==> src/rtl/irq_ctrl_pkg.sv <==
// Shared encodings for the interrupt request controller.
package irq_ctrl_pkg;

  localparam int IRQ_ID_W = 5;

  typedef enum logic [1:0] {
    IRQ_ST_IDLE = 2'd0,
    IRQ_ST_REQ  = 2'd1,
    IRQ_ST_SERV = 2'd2
  } irq_state_e;

endpackage

==> src/rtl/irq_sync_edge.sv <==
// One-bit synchroniser followed by a rising-edge detector; the edge pulse is valid
// SYNC_STAGES cycles after the source is first sampled, and the pulse lasts one cycle.
module irq_sync_edge #(
  parameter int SYNC_STAGES = 2
) (
  input  logic i_clk,
  input  logic i_rst_n,
  input  logic i_src,
  output logic o_edge
);

  logic [SYNC_STAGES-1:0] r_sync;
  logic                   r_prev;

  always_ff @(posedge i_clk) begin
    if (!i_rst_n) begin
      r_sync <= '0;
      r_prev <= 1'b0;
    end else begin
      r_sync <= {r_sync[SYNC_STAGES-2:0], i_src};
      r_prev <= r_sync[SYNC_STAGES-1];
    end
  end

  assign o_edge = r_sync[SYNC_STAGES-1] & ~r_prev;

endmodule

==> src/rtl/irq_ctrl.sv <==
// Interrupt request controller feeding cp0: sticky pending bits, mask, fixed priority
// (index 0 highest); one request held until ack, then blocked until eret.
module irq_ctrl
  import irq_ctrl_pkg::*;
#(
  parameter int NUM_IRQ     = 8,
  parameter int SYNC_STAGES = 2
) (
  input  logic                i_clk,
  input  logic                i_rst_n,
  input  logic [NUM_IRQ-1:0]  i_irq_src,
  input  logic                i_mask_we,
  input  logic [NUM_IRQ-1:0]  i_mask_wdata,
  input  logic                i_ir_ack,
  input  logic                i_eret,
  output logic                o_ir_out,
  output logic [IRQ_ID_W-1:0] o_irq_id,
  output logic [NUM_IRQ-1:0]  o_pending,
  output logic [NUM_IRQ-1:0]  o_mask
);

  function automatic logic [IRQ_ID_W-1:0] f_prio(input logic [NUM_IRQ-1:0] v);
    f_prio = '0;
    for (int i = NUM_IRQ - 1; i >= 0; i--) begin
      if (v[i]) f_prio = i[IRQ_ID_W-1:0];
    end
  endfunction

  irq_state_e          r_state, w_state_nxt;
  logic                r_ir_out;
  logic [IRQ_ID_W-1:0] r_irq_id, w_irq_id_nxt, w_grant;
  logic [NUM_IRQ-1:0]  r_pending, r_mask;
  logic [NUM_IRQ-1:0]  w_edge, w_eligible, w_id_onehot, w_clr;
  logic                w_id_enabled;

  for (genvar g = 0; g < NUM_IRQ; g++) begin : g_sync
    irq_sync_edge #(
      .SYNC_STAGES(SYNC_STAGES)
    ) u_sync (
      .i_clk  (i_clk),
      .i_rst_n(i_rst_n),
      .i_src  (i_irq_src[g]),
      .o_edge (w_edge[g])
    );
  end

  always_comb begin
    w_eligible = r_pending & r_mask;
    w_grant    = f_prio(w_eligible);
    // Decoded form of the held id; avoids indexing a narrow vector with a 5-bit id.
    for (int i = 0; i < NUM_IRQ; i++) begin
      w_id_onehot[i] = (r_irq_id == IRQ_ID_W'(i));
    end
    w_id_enabled = |(r_mask & w_id_onehot);
  end

  always_comb begin
    w_state_nxt  = r_state;
    w_irq_id_nxt = r_irq_id;
    w_clr        = '0;
    case (r_state)
      IRQ_ST_IDLE: begin
        if (|w_eligible) begin
          w_state_nxt  = IRQ_ST_REQ;
          w_irq_id_nxt = w_grant;
        end
      end
      IRQ_ST_REQ: begin
        // Ack wins over a same-cycle mask drop: cp0 has already taken the interrupt.
        if (i_ir_ack) begin
          w_state_nxt = IRQ_ST_SERV;
          w_clr       = w_id_onehot;
        end else if (!w_id_enabled) begin
          w_state_nxt = IRQ_ST_IDLE;
        end
      end
      IRQ_ST_SERV: begin
        if (i_eret) w_state_nxt = IRQ_ST_IDLE;
      end
      default: w_state_nxt = IRQ_ST_IDLE;
    endcase
  end

  always_ff @(posedge i_clk) begin
    if (!i_rst_n) begin
      r_state   <= IRQ_ST_IDLE;
      r_ir_out  <= 1'b0;
      r_irq_id  <= '0;
      r_pending <= '0;
      r_mask    <= '0;
    end else begin
      r_state   <= w_state_nxt;
      r_ir_out  <= (w_state_nxt == IRQ_ST_REQ);
      r_irq_id  <= w_irq_id_nxt;
      // A new edge on the bit being cleared keeps it pending.
      r_pending <= (r_pending & ~w_clr) | w_edge;
      if (i_mask_we) r_mask <= i_mask_wdata;
    end
  end

  assign o_ir_out  = r_ir_out;
  assign o_irq_id  = r_irq_id;
  assign o_pending = r_pending;
  assign o_mask    = r_mask;

endmodule

==> config.mk <==
export PLATFORM = asap7
export DESIGN_NAME = irq_ctrl
export DESIGN_NICKNAME = d
export VERILOG_FILES = /design/src/rtl/irq_ctrl_pkg.sv /design/src/rtl/irq_sync_edge.sv /design/src/rtl/irq_ctrl.sv
export SDC_FILE = /design/constraint.sdc
export NUM_CORES = 1
export LEC_CHECK = 0
export BUFFER_PORTS_ARGS = -buffer_cell BUFx2_ASAP7_75t_R
export CELL_PAD_IN_SITES_DETAIL_PLACEMENT = 0
export CELL_PAD_IN_SITES_GLOBAL_PLACEMENT = 1
export CORE_AREA = 1.2 1.2 8.9 11
export CORNER = TC
export CTS_CLUSTER_SIZE = 40
export DETAILED_ROUTE_END_ITERATION = 7
export DIE_AREA = 0 0 10.1 12.2
export PLACE_DENSITY = 0.82
export SYNTH_ARGS = -nofsm -noshare
export SYNTH_HDL_FRONTEND = slang
export SYNTH_HIERARCHICAL = 1
export SYNTH_MINIMUM_KEEP_SIZE = 0
export SYNTH_SLANG_ARGS = --single-unit
==> constraint.sdc <==
# times in ps, capacitances in fF
create_clock -name i_clk -period 475 [get_ports i_clk]
set_input_delay 47.5 -clock i_clk [delete_from_list [all_inputs] [get_ports i_clk]]
set_output_delay 47.5 -clock i_clk [all_outputs]
set_load 2 [all_outputs]
==> results of run 1 <==
==> synth_stat cells, drive strengths merged (3+ instances only) <==
library cell	n
AND3	3
NAND2	9
INV	46
AOI21	9
AND2	38
AO32	3
OA21	12
BUF	9
DFFHQN	45
NOR2	7
OA211	12
==> worst max-delay path by stage <==
stage / startpoint / to / slack (ps) / depth (start not counted)
after global routing: o_mask[5] / o_irq_id[0] / 206 / 5
after detailed placement: o_mask[5] / o_irq_id[0] / 220 / 5
after floorplan: o_mask[5] / o_irq_id[0] / 229 / 5
after global placement: o_mask[5] / o_irq_id[0] / 221 / 5
final: o_mask[5] / o_irq_id[0] / 215 / 5
after CTS: o_mask[5] / o_irq_id[0] / 214 / 5
==> registers in the layout, summed over array words and instances, names as in the netlist <==
register / count
g_sync.u_sync/r_prev: 8
g_sync.u_sync/r_sync: 16
o_irq_id: 3
o_mask: 8
o_pending: 8
r_state: 2
==> through the flow <==
step	setup WS [ps]	instance area [sq um]
detailed placement	220	33.1
global placement	221	33.1
finish	215	34.7
CTS	214	34.7
global route	206	34.7
floorplan	229	28.9
==> layer usage <==
| layer | vias to the layer above | part of all wire [%] | global-route usage (%) |
|---|---|---|---|
| M1 | 743 | - | - |
| M5 | 0 | 3.5 | 1.57 |
| M6 | 0 | 0 | 0 |
| M3 | 66 | 46 | 8.77 |
| M7 | - | 0 | 0 |
| M2 | 882 | 41 | 9.16 |
| M4 | 17 | 9.0 | 2.54 |
==> layout make-up <==
cell class / count / area, sq um
Clock buffer: 6 / 0.802
Multi-Input combinational cell: 108 / 12.7
Timing Repair Buffer: 48 / 3.50
Fill cell: 371 / 37.3
Inverter: 46 / 2.30
Sequential cell: 45 / 13.1
Tap cell: 70 / 2.04
Tie cell: 2 / 0.0875
Clock inverter: 2 / 0.175
==> critical path, delay by kind of cell, from the launching register on <==
family | cells | cell delay [ps]
AO/OA/AOI/OAI | 5 | 163
flip-flops | 1 | 85
==> power by group through the flow <==
stage          logic (uW)  clock network, uW  registers [uW]
2_1_floorplan        24.1                  0             125
3_3_place_gp         31.7                  0             127
3_5_place_dp         32.0                  0             127
4_1_cts              33.1               73.3             122
5_1_grt              34.5               77.3             122
6_report             32.7               72.3             122
==> cells in the final DEF (no fill, tap or decap), types with 6 or more instances in the layout <==
| master | n |
|---|---|
| AND2x2 | 6 |
| AND2x4 | 32 |
| AOI21x1 | 9 |
| BUFx2 | 53 |
| DFFHQNx1 | 45 |
| INVx1 | 33 |
| INVx2 | 11 |
| NAND2x1 | 9 |
| NOR2x1 | 7 |
| OA211x2 | 12 |
| OA21x2 | 12 |
==> cells by family after synthesis <==
family	share of synthesized area, %
and+or+nand+nor	26.0
other	0.152
buffers and inverters	10.5
AOI/OAI and AO/OA	17.9
DFF	45.5
==> what timing repair did <==
item                                   in CTS  in global routing
hold buffers                                8                  0
endpoints found under the hold margin       8                  0
resized for setup                           0                  0
==> metrics.cfg, run 1 <==
[routing]
dr.first_iter.drc_count=49
final_antenna_net_count=0
routedLengthm2_um=179
via_per_inst=5.22
wl_um=434
routed-wl-m3_um=199
route.m4.wl_um=39
first_pass_iters=3
vias=1708
avgRoutedWirePerCell_um=1.33
drc=0

[power_and_ir_drop]
finalPower_uw=227
swShare_pct=25.7
powerDensity_mw_per_mm2=6530
clock_power_share_pct=31.9
p_seq_share_pct=53.7
power_leakage_uw=0.0327
peakVddDrop_mv=1.83
p_int_uw=168
pwr-share-comb_pct=14.4
p_switching_uw=58.3

[finish]
n_antenna_cell=0
final_nets=277
area_growth_pct=20.3
drive_gt1_share_pct=52.9
finalNonFillerCells=327
final_util_pct=48.2

[cts]
path_clk_slew_ps=44
clock_sinks=45
tritoncts=done
cts_setup_buffers=0
cts_buffers=5
cts_max_path_buffers=2
h-tree-depth=2
clock_latency_ps=57
clockRootBuffer=BUFx2

[grt]
track_usage_pct=4.50
grt_first_pass_wirelength_um=712
gr-total-overflow=0
grt_max_degree=47
grt_pass1_vias=1603

[place]
gp_congestion=0.548
dp_hpwl_um=332
dp_cells=311
portBuffers=40

[worst_setup_path]
startpoint_type=flop
crit_slowest_cell=DFFHQNx1
crit_fanout=5
r2r_start=o_mask[5]
critPathMaxStageDelay_ps=85
crit_top_cell=OA211x2
end_kind=flop
r2r-end=o_irq_id[0]
cp.required_ps=520
rrSetupSlack_ps=215
worstPathArrival_ps=305
crit_chain=OA22x2 -> OA211x2 -> AOI21x1 -> OA211x2 -> OA21x2
reg2reg_depth=5
criticalPathCategory=reg2reg

[run]
max_cap_viol_count=0

[timing]
worst_pin_slew_ps=198
tns_ps=0
fin_crit_sh_pct=54.8
maxSlewViolCount=0
max_slew_margin_pct=38.1
whs_ps=15.8
setup_viol_count_final=0
skew_ps=5.52
hold_viol_final=0
rsz0062_at_grt=false
post-route-min-period_ps=260
fmax_mhz=3840

[die]
die_w_um=10.1
fp-row-count=35
die-area_sq_um=123
io_pins=43
initial_utilization_pct=40.1
dieHeight_um=12.2
design.core.area_sq_um=72.0

[yosys]
mappedNetlistArea_sq_um=28.9
synth.distinct_cells=28
synthFlopType=DFFHQNx1
synthTopCellsByArea=DFFHQNx1 (45%), AND2x4 (16%), INVx1 (5.0%), OA211x2 (4.9%), OA21x2 (4.2%)
synthArstFlopShare_pct=0
syn_inst=209
synth_area_leader_cell=DFFHQNx1
synth_top_area_share_pct=45.5
syn_area_per_cell_sq_um=0.138
ys_seq_area_share_pct=45.5
ys_seq_elements=45
ys_warn_count=40

[hold_path]
worstHoldPathType=in2reg
holdPathEnd=g_sync[6].u_sync/r_sync[0]
min_delay_path_depth=3
min-delay-start=i_irq_src[6]

[outcome]
outcome=finished, final reports clean

Note: power is estimated with default switching activity, not from simulation.
==> run 2, diff against run 1 <==
--- a/config.mk
+++ b/config.mk
@@ -5,15 +5,16 @@
 export SDC_FILE = /design/constraint.sdc
 export NUM_CORES = 1
 export LEC_CHECK = 0
+export ABC_AREA = 1
 export BUFFER_PORTS_ARGS = -buffer_cell BUFx2_ASAP7_75t_R
 export CELL_PAD_IN_SITES_DETAIL_PLACEMENT = 0
 export CELL_PAD_IN_SITES_GLOBAL_PLACEMENT = 1
-export CORE_AREA = 1.2 1.2 8.9 11
+export CORE_AREA = 1.2 1.2 9.3 11.5
 export CORNER = TC
 export CTS_CLUSTER_SIZE = 40
 export DETAILED_ROUTE_END_ITERATION = 7
-export DIE_AREA = 0 0 10.1 12.2
-export PLACE_DENSITY = 0.82
+export DIE_AREA = 0 0 10.5 12.7
+export PLACE_DENSITY = 0.83
 export SYNTH_ARGS = -nofsm -noshare
 export SYNTH_HDL_FRONTEND = slang
 export SYNTH_HIERARCHICAL = 1
==> constraint.sdc (replaced) <==
# times in ps, capacitances in fF
create_clock -name i_clk -period 220 [get_ports i_clk]
set_input_delay 22 -clock i_clk [delete_from_list [all_inputs] [get_ports i_clk]]
set_output_delay 22 -clock i_clk [all_outputs]
set_load 2 [all_outputs]
==> metrics.cfg, run 2 <==
[timing]
worst_slack_ps=13.8  ; was 215 ps
maxSlewViolCount=0  ; unchanged
whs_ps=8.85  ; was 15.8 ps
tns_ps=0  ; unchanged
fin_crit_sh_pct=93.7
setup_viol_count_final=0  ; unchanged
fmax_mhz=4850
hold_viol_final=0  ; unchanged
worst_pin_slew_ps=61.3  ; was 198 ps
max_slew_margin_pct=80.8  ; was 38.1%
rsz0062_at_grt=false  ; unchanged
skew_ps=5.23  ; was 5.52 ps
post-route-min-period_ps=206

[worst_setup_path]
startpoint_type=flop  ; unchanged
rrSetupSlack_ps=22  ; was 215 ps
cp.required_ps=198  ; was 520 ps
path_delay_family=buffers and inverters  ; was compound AO/OA/AOI/OAI gates
crit_chain=BUFx4f -> INVx8 -> BUFx2  ; was OA22x2 -> OA211x2 -> AOI21x1 -> OA211x2 -> OA21x2
crit_slowest_cell=DFFHQNx1  ; unchanged
r2r-end=r_state[0]  ; was o_irq_id[0]
reg2reg_depth=8  ; was 5
end_kind=primary output  ; was flop
crit_fanout=7  ; was 5
criticalPathCategory=reg2out  ; was reg2reg
critPathMaxStageDelay_ps=60  ; was 85 ps
r2r_start=o_irq_id[0]  ; was o_mask[5]
path_buf_inv=3  ; was 0
worstPathArrival_ps=184  ; was 305 ps

[routing]
drc=0  ; unchanged
dr.first_iter.drc_count=23  ; was 49
via_per_inst=5.02  ; was 5.22
first_pass_iters=4  ; was 3
final_antenna_net_count=0  ; unchanged
wl_um=536  ; was 434 um
vias=1922  ; was 1708
avgRoutedWirePerCell_um=1.40  ; was 1.33 um

[hold_path]
min_delay_path_depth=4  ; was 3
worstHoldPathType=in2reg  ; unchanged
holdPathEnd=g_sync[7].u_sync/r_sync[0]  ; was g_sync[6].u_sync/r_sync[0]
min-delay-start=i_irq_src[7]  ; was i_irq_src[6]

[power_and_ir_drop]
pwr-share-comb_pct=23.4  ; was 14.4%
peakVddDrop_mv=2.95  ; was 1.83 mV
clock_power_share_pct=24.5  ; was 31.9%
p_switching_uw=154  ; was 58.3 uW
p_int_uw=358  ; was 168 uW
swShare_pct=30.1  ; was 25.7%
finalPower_uw=512  ; was 227 uW
p_seq_share_pct=52.1  ; was 53.7%
powerDensity_mw_per_mm2=12800  ; was 6530 mW/mm^2
power_leakage_uw=0.0359  ; was 0.0327 uW

[die]
dieHeight_um=12.7  ; was 12.2 um
initial_utilization_pct=39.2  ; was 40.1%
fp-row-count=37  ; was 35
die-area_sq_um=133  ; was 123 sq um
design.core.area_sq_um=80.4  ; was 72.0 sq um
die_w_um=10.5  ; was 10.1 um
io_pins=43  ; unchanged

[grt]
grt_pass1_vias=2051  ; was 1603
grt_first_pass_wirelength_um=909  ; was 712 um
track_usage_pct=5.36  ; was 4.50%
gr-total-overflow=0  ; unchanged
grt_max_degree=15  ; was 47

[outcome]
outcome=finished, final reports clean  ; unchanged

[yosys]
synthTopCellsByArea=DFFHQNx1 (42%), NOR2x2 (12%), OA21x2 (10%), NAND2x1 (3.9%), AND2x4 (3.7%)  ; was DFFHQNx1 (45%), AND2x4 (16%), INVx1 (5.0%), OA211x2 (4.9%), OA21x2 (4.2%)
syn_inst=221  ; was 209
synth.distinct_cells=27  ; was 28
syn_area_per_cell_sq_um=0.142  ; was 0.138 sq um
ys_seq_area_share_pct=41.7  ; was 45.5%
synth_commonest_cells=DFFHQNx1 (45), OA21x2 (32), NOR2x2 (25)  ; was DFFHQNx1 (45), INVx1 (33), AND2x4 (32)
synthFlopType=DFFHQNx1  ; unchanged
ys_seq_elements=45  ; unchanged
ys_warn_count=40  ; unchanged
yosysMostFrequentCell=DFFHQNx1  ; unchanged
synth_top_area_share_pct=41.7  ; was 45.5%
synth_area_leader_cell=DFFHQNx1  ; unchanged
synthArstFlopShare_pct=0  ; unchanged
mappedNetlistArea_sq_um=31.5  ; was 28.9 sq um

[run]
max_cap_viol_count=0  ; unchanged

[cts]
cts_buffers=5  ; unchanged
clock_latency_ps=56  ; was 57 ps
tritoncts=done  ; unchanged
cts_max_path_buffers=2  ; unchanged
clockRootBuffer=BUFx2  ; unchanged
path_clk_slew_ps=41  ; was 44 ps
clock_sinks=45  ; unchanged
h-tree-depth=2  ; unchanged

[place]
dp_slack_ps=26.7  ; was 220 ps
dp_hpwl_um=429  ; was 332 um
gp_congestion=0.494  ; was 0.548
portBuffers=40  ; unchanged

[finish]
layout_common_cells=BUFx2 (81), DFFHQNx1 (45), OA21x2 (32), NOR2x2 (25), INVx1 (17)  ; was BUFx2 (53), DFFHQNx1 (45), INVx1 (33), AND2x4 (32)
largest-register=g_sync.u_sync/r_sync  ; unchanged
drive_gt1_share_pct=61.8  ; was 52.9%
n_antenna_cell=0  ; unchanged
largest_reg_flops=16  ; unchanged
fill_cells=407  ; was 371
final_nets=329  ; was 277
area_growth_pct=27.1  ; was 20.3%
layout_commonest_cell=BUFx2  ; unchanged

-- run 2: cell count changes after synthesis, moves of 4 or more --
cell     before  now
INVx4         0    8
OA211x2      12    1
OR3x1         0    5
INVx1        33   17
AOI21x1       9    4
NAND2x1       9   14
AND2x4       32    8
OAI21x1       2    6
NOR2x1        7   12
NOR2x2        0   25
OA21x2       12   32
OAI22x1       0    4
-- run 2: area by class of cell --
cell class                 instances  area, sq um  share of cell area [%]
clock buffer                       6        0.569                    1.42
tap                               74         2.16                    5.39
multi-input combinational        125         14.5                    36.3
timing repair buffer              87         6.77                    16.9
inverter                          42         2.65                    6.63
clock inverter                     2        0.146                   0.364
sequential                        45         13.1                    32.8
tie                                2       0.0875                   0.219
-- run 2: through the flow --
step / util [%] / cell area, sq um / instances
2_1_floorplan: - / 31.5 / 222
3_3_place_gp: 45.6 / 36.6 / 339
3_5_place_dp: 45.6 / 36.6 / 339
4_1_cts: 49.6 / 39.9 / 382
5_1_grt: 49.8 / 40.0 / 383
6_report: 49.8 / 40.0 / 383
-- run 2: how the worst max path moves through the flow --
stage / startpoint / to / slack [ps] / cells past startpoint
floorplan: o_irq_id[0] / r_state[0] / 31 / 8
global placement: o_mask[6] / o_irq_id[1] / 27 / 5
detailed placement: o_mask[6] / o_irq_id[1] / 27 / 5
CTS: o_irq_id[0] / o_irq_id[0] / 8 / 3
global route: o_irq_id[0] / o_irq_id[0] / 2 / 3
finish: o_irq_id[0] / o_irq_id[0] / 14 / 3
-- run 2: worst register-to-register path, stage by stage, from the launching register on --
cell	delay (ps)
DFFHQNx1	59
BUFx4f	31
NOR2x2	16
NAND2x1	14
NOR2x1	13
NOR2x1	13
NAND2x1	15
OAI21x1	12
AOI21x1	12
-- run 2: power by group through the flow --
stage / registers [uW] / clock network [uW] / logic [uW]
after detailed placement: 278 / 0 / 110
after CTS: 267 / 128 / 120
final: 267 / 125 / 120
after floorplan: 278 / 0 / 86.3
after global routing: 268 / 135 / 126
after global placement: 278 / 0 / 109
-- run 2: cell families (layout without fill, tap and decap cells) --
logic type | after synthesis | after routing | synth area share, %
compound gates | 49 | 49 | 16.9
buf+inv | 50 | 137 | 12.1
flops | 45 | 45 | 41.7
other cells | 1 | 2 | 0.139
simple gates | 76 | 76 | 29.2
-- run 2: routing by layer --
metal  up-vias  global-route usage (%)  wire [um]
M3          59                    11.3        281
M1         849                       -          -
M6           0                       0          0
M2         984                    10.1        197
M4          30                    2.17         30
M5           0                    2.58         27
M7           -                       0          0
-- run 2: repair_timing --
| action | CTS | global route |
|---|---|---|
| endpoints found under the setup margin | 0 | 1 |
| endpoints found under the hold margin | 18 | 2 |
| resized for setup | 0 | 1 |
| hold buffers | 35 | 1 |
| setup buffers | 0 | 0 |
==> run 3, diff against run 2 <==
--- a/config.mk
+++ b/config.mk
@@ -14,7 +14,8 @@
 export CTS_CLUSTER_SIZE = 40
 export DETAILED_ROUTE_END_ITERATION = 7
 export DIE_AREA = 0 0 10.5 12.7
-export PLACE_DENSITY = 0.83
+export GPL_ROUTABILITY_DRIVEN = 1
+export PLACE_DENSITY = 0.8
 export SYNTH_ARGS = -nofsm -noshare
 export SYNTH_HDL_FRONTEND = slang
 export SYNTH_HIERARCHICAL = 1
==> constraint.sdc (replaced) <==
# times in ps, capacitances in fF
create_clock -name i_clk -period 190 [get_ports i_clk]
set_input_delay 19 -clock i_clk [delete_from_list [all_inputs] [get_ports i_clk]]
set_output_delay 19 -clock i_clk [all_outputs]
set_load 2 [all_outputs]
==> metrics.cfg, run 3 (synthesized netlist as in run 2, its figures left out) <==
[worst_setup_path]
critPathMaxStageDelay_ps=62  ; was 60 ps
rrSetupSlack_ps=-11  ; was 22 ps
crit_top_cell=BUFx6f
cp.required_ps=232  ; was 198 ps
crit_slowest_cell=DFFHQNx1  ; unchanged
end_kind=flop  ; was primary output
crit_chain=BUFx6f -> BUFx6f -> NAND2x2 -> NOR3x1 -> NOR2x1 -> NAND2x1 -> OAI21x1 -> AOI21x1  ; was BUFx4f -> INVx8 -> BUFx2
criticalPathCategory=reg2reg  ; was reg2out
startpoint_type=flop  ; unchanged
path_delay_family=flip-flops  ; was buffers and inverters
r2r_start=o_irq_id[0]  ; unchanged
r2r-end=r_state[0]  ; unchanged
crit_fanout=5  ; was 7
worstPathArrival_ps=243  ; was 184 ps
path_buf_inv=2  ; was 3
reg2reg_depth=8  ; unchanged

[routing]
wl_um=576  ; was 536 um
first_pass_iters=3  ; was 4
dr.first_iter.drc_count=16  ; was 23
avgRoutedWirePerCell_um=1.34  ; was 1.40 um
vias=2188  ; was 1922
routedLengthm2_um=206  ; was 197 um
route.m4.wl_um=38  ; was 30 um
routed-wl-m3_um=305  ; was 281 um
final_antenna_net_count=0  ; unchanged
drc=0  ; unchanged
via_per_inst=5.08  ; was 5.02

[outcome]
outcome=complete, but fails checks  ; was finished, final reports clean
violations=setup timing

[run]
max_cap_viol_count=0  ; unchanged

[finish]
design_area_sq_um=45.9  ; was 40.0 sq um
drive_gt1_share_pct=70.6  ; was 61.8%
finalNonFillerCells=431  ; was 383
final_nets=377  ; was 329
fill_cells=400  ; was 407
layout_commonest_cell=BUFx2  ; unchanged
regArea_sq_um=13.1  ; unchanged
n_antenna_cell=0  ; unchanged
final_util_pct=57.2  ; was 49.8%
layout_common_cells=BUFx2 (68), BUFx3 (48), DFFHQNx1 (45), OA21x2 (32), NOR2x2 (25)  ; was BUFx2 (81), DFFHQNx1 (45), OA21x2 (32), NOR2x2 (25), INVx1 (17)
multiInputGateArea_sq_um=14.8  ; was 14.5 sq um
largest_reg_flops=16  ; unchanged
area_growth_pct=45.9  ; was 27.1%
largest-register=g_sync.u_sync/r_sync  ; unchanged

[cts]
cts_buffers=5  ; unchanged
path_clk_slew_ps=45  ; was 41 ps
clock_sinks=45  ; unchanged
h-tree-depth=2  ; unchanged
cts_max_path_buffers=2  ; unchanged
tritoncts=done  ; unchanged
clockRootBuffer=BUFx2  ; unchanged
clock_latency_ps=57  ; was 56 ps

[timing]
fmax_mhz=4970
hold_viol_final=0  ; unchanged
max_slew_margin_pct=79.3  ; was 80.8%
post-route-min-period_ps=201
fin_crit_sh_pct=106
tns_ps=-37.3  ; was 0 ps
worst_pin_slew_ps=66.4  ; was 61.3 ps
rsz0062_at_grt=true  ; was false
worst_slack_ps=-11.0  ; was 13.8 ps
maxSlewViolCount=0  ; unchanged
setup_viol_count_final=10  ; was 0
skew_ps=5.91  ; was 5.23 ps

[place]
gp_congestion=0.559  ; was 0.494
dp_cells=351  ; was 339
placed_cell_area_sq_um=37.7  ; was 36.6 sq um
dp_hpwl_um=433  ; was 429 um
portBuffers=40  ; unchanged

[grt]
grt_max_degree=16  ; was 15
grt_pass1_vias=2226  ; was 2051
grt_first_pass_wirelength_um=955  ; was 909 um
gr-total-overflow=0  ; unchanged
track_usage_pct=5.46  ; was 5.36%

[die]
design.core.area_sq_um=80.4  ; unchanged
fp-row-count=37  ; unchanged
die_w_um=10.5  ; unchanged
initial_utilization_pct=39.2  ; unchanged
die-area_sq_um=133  ; unchanged
dieHeight_um=12.7  ; unchanged
io_pins=43  ; unchanged

[hold_path]
worstHoldPathType=in2reg  ; unchanged
holdPathEnd=g_sync[5].u_sync/r_sync[0]  ; was g_sync[7].u_sync/r_sync[0]
min-delay-start=i_irq_src[5]  ; was i_irq_src[7]
min_delay_path_depth=4  ; unchanged

[power_and_ir_drop]
power_leakage_uw=0.0476  ; was 0.0359 uW
peakVddDrop_mv=4.85  ; was 2.95 mV
finalPower_uw=637  ; was 512 uW
powerDensity_mw_per_mm2=13900  ; was 12800 mW/mm^2

==> run 3: cell types whose count changed in the layout (fill, tap and decap cells not counted), moves of 2 or more <==
cell	before	now
BUFx3	6	48
BUFx6f	4	24
BUFx2	81	68
INVx1	17	7
INVx3	3	10
INVx2	13	16
NAND2x1	14	12
NAND2x2	1	3
==> run 3: worst max path at each step <==
| stage | from | to | slack (ps) | cells past startpoint |
|---|---|---|---|---|
| floorplan | o_irq_id[0] | r_state[0] | 1 | 8 |
| global placement | o_irq_id[1] | r_state[0] | -5 | 8 |
| detailed placement | o_irq_id[1] | r_state[0] | -6 | 8 |
| CTS | o_irq_id[1] | o_irq_id[1] | -9 | 3 |
| global route | o_irq_id[0] | r_state[0] | -17 | 8 |
| finish | o_irq_id[0] | r_state[0] | -11 | 8 |
==> run 3: power breakdown <==
| group | internal, uW | leakage (uW) | total, uW | switching, uW |
|---|---|---|---|---|
| logic | 109 | 0.0369 | 197 | 87.5 |
| registers | 294 | 0.0101 | 308 | 13.2 |
| clock network | 35.4 | 0.000648 | 133 | 97.4 |
| total | 439 | 0.0476 | 637 | 198 |
==> run 3: timing repair <==
item,CTS,global route
resized for setup,36,22
endpoints found under the hold margin,20,3
hold buffers,37,3
setup buffers,24,9
pin swaps,10,16
setup endpoints to repair,17,29
==> run 3: per-layer routing <==
metal  share of wire [%]  vias to the layer above  GRT usage [%]
M3                    53                       76           12.0
M6                     0                        0              0
M1                     -                      944              -
M4                   6.6                       28           1.81
M5                   4.5                        0           2.02
M7                     0                        -              0
M2                    36                     1140           10.6
==> run 3: final cells by class <==
type	instances	share of cell area [%]
multi-input combinational	125	32.1
inverter	42	6.32
timing repair buffer	135	26.8
tap	74	4.70
clock buffer	5	0.793
sequential	45	28.6
tie	2	0.190
clock inverter	3	0.571
==> run 3: worst register-to-register path: cells and delay by family, from the launching register on <==
kind / cells / stage delay, ps
flops: 1 / 62
simple gates: 4 / 54
buf+inv: 2 / 48
compound gates: 2 / 24
==> run 3: per-stage QoR <==
step	hold slack [ps]	worst slack (ps)
2_1_floorplan	19.6	1.50
3_5_place_dp	41.1	-5.64
6_report	4.93	-11.0
5_1_grt	0.227	-16.8
4_1_cts	2.52	-8.61
3_3_place_gp	40.9	-5.09
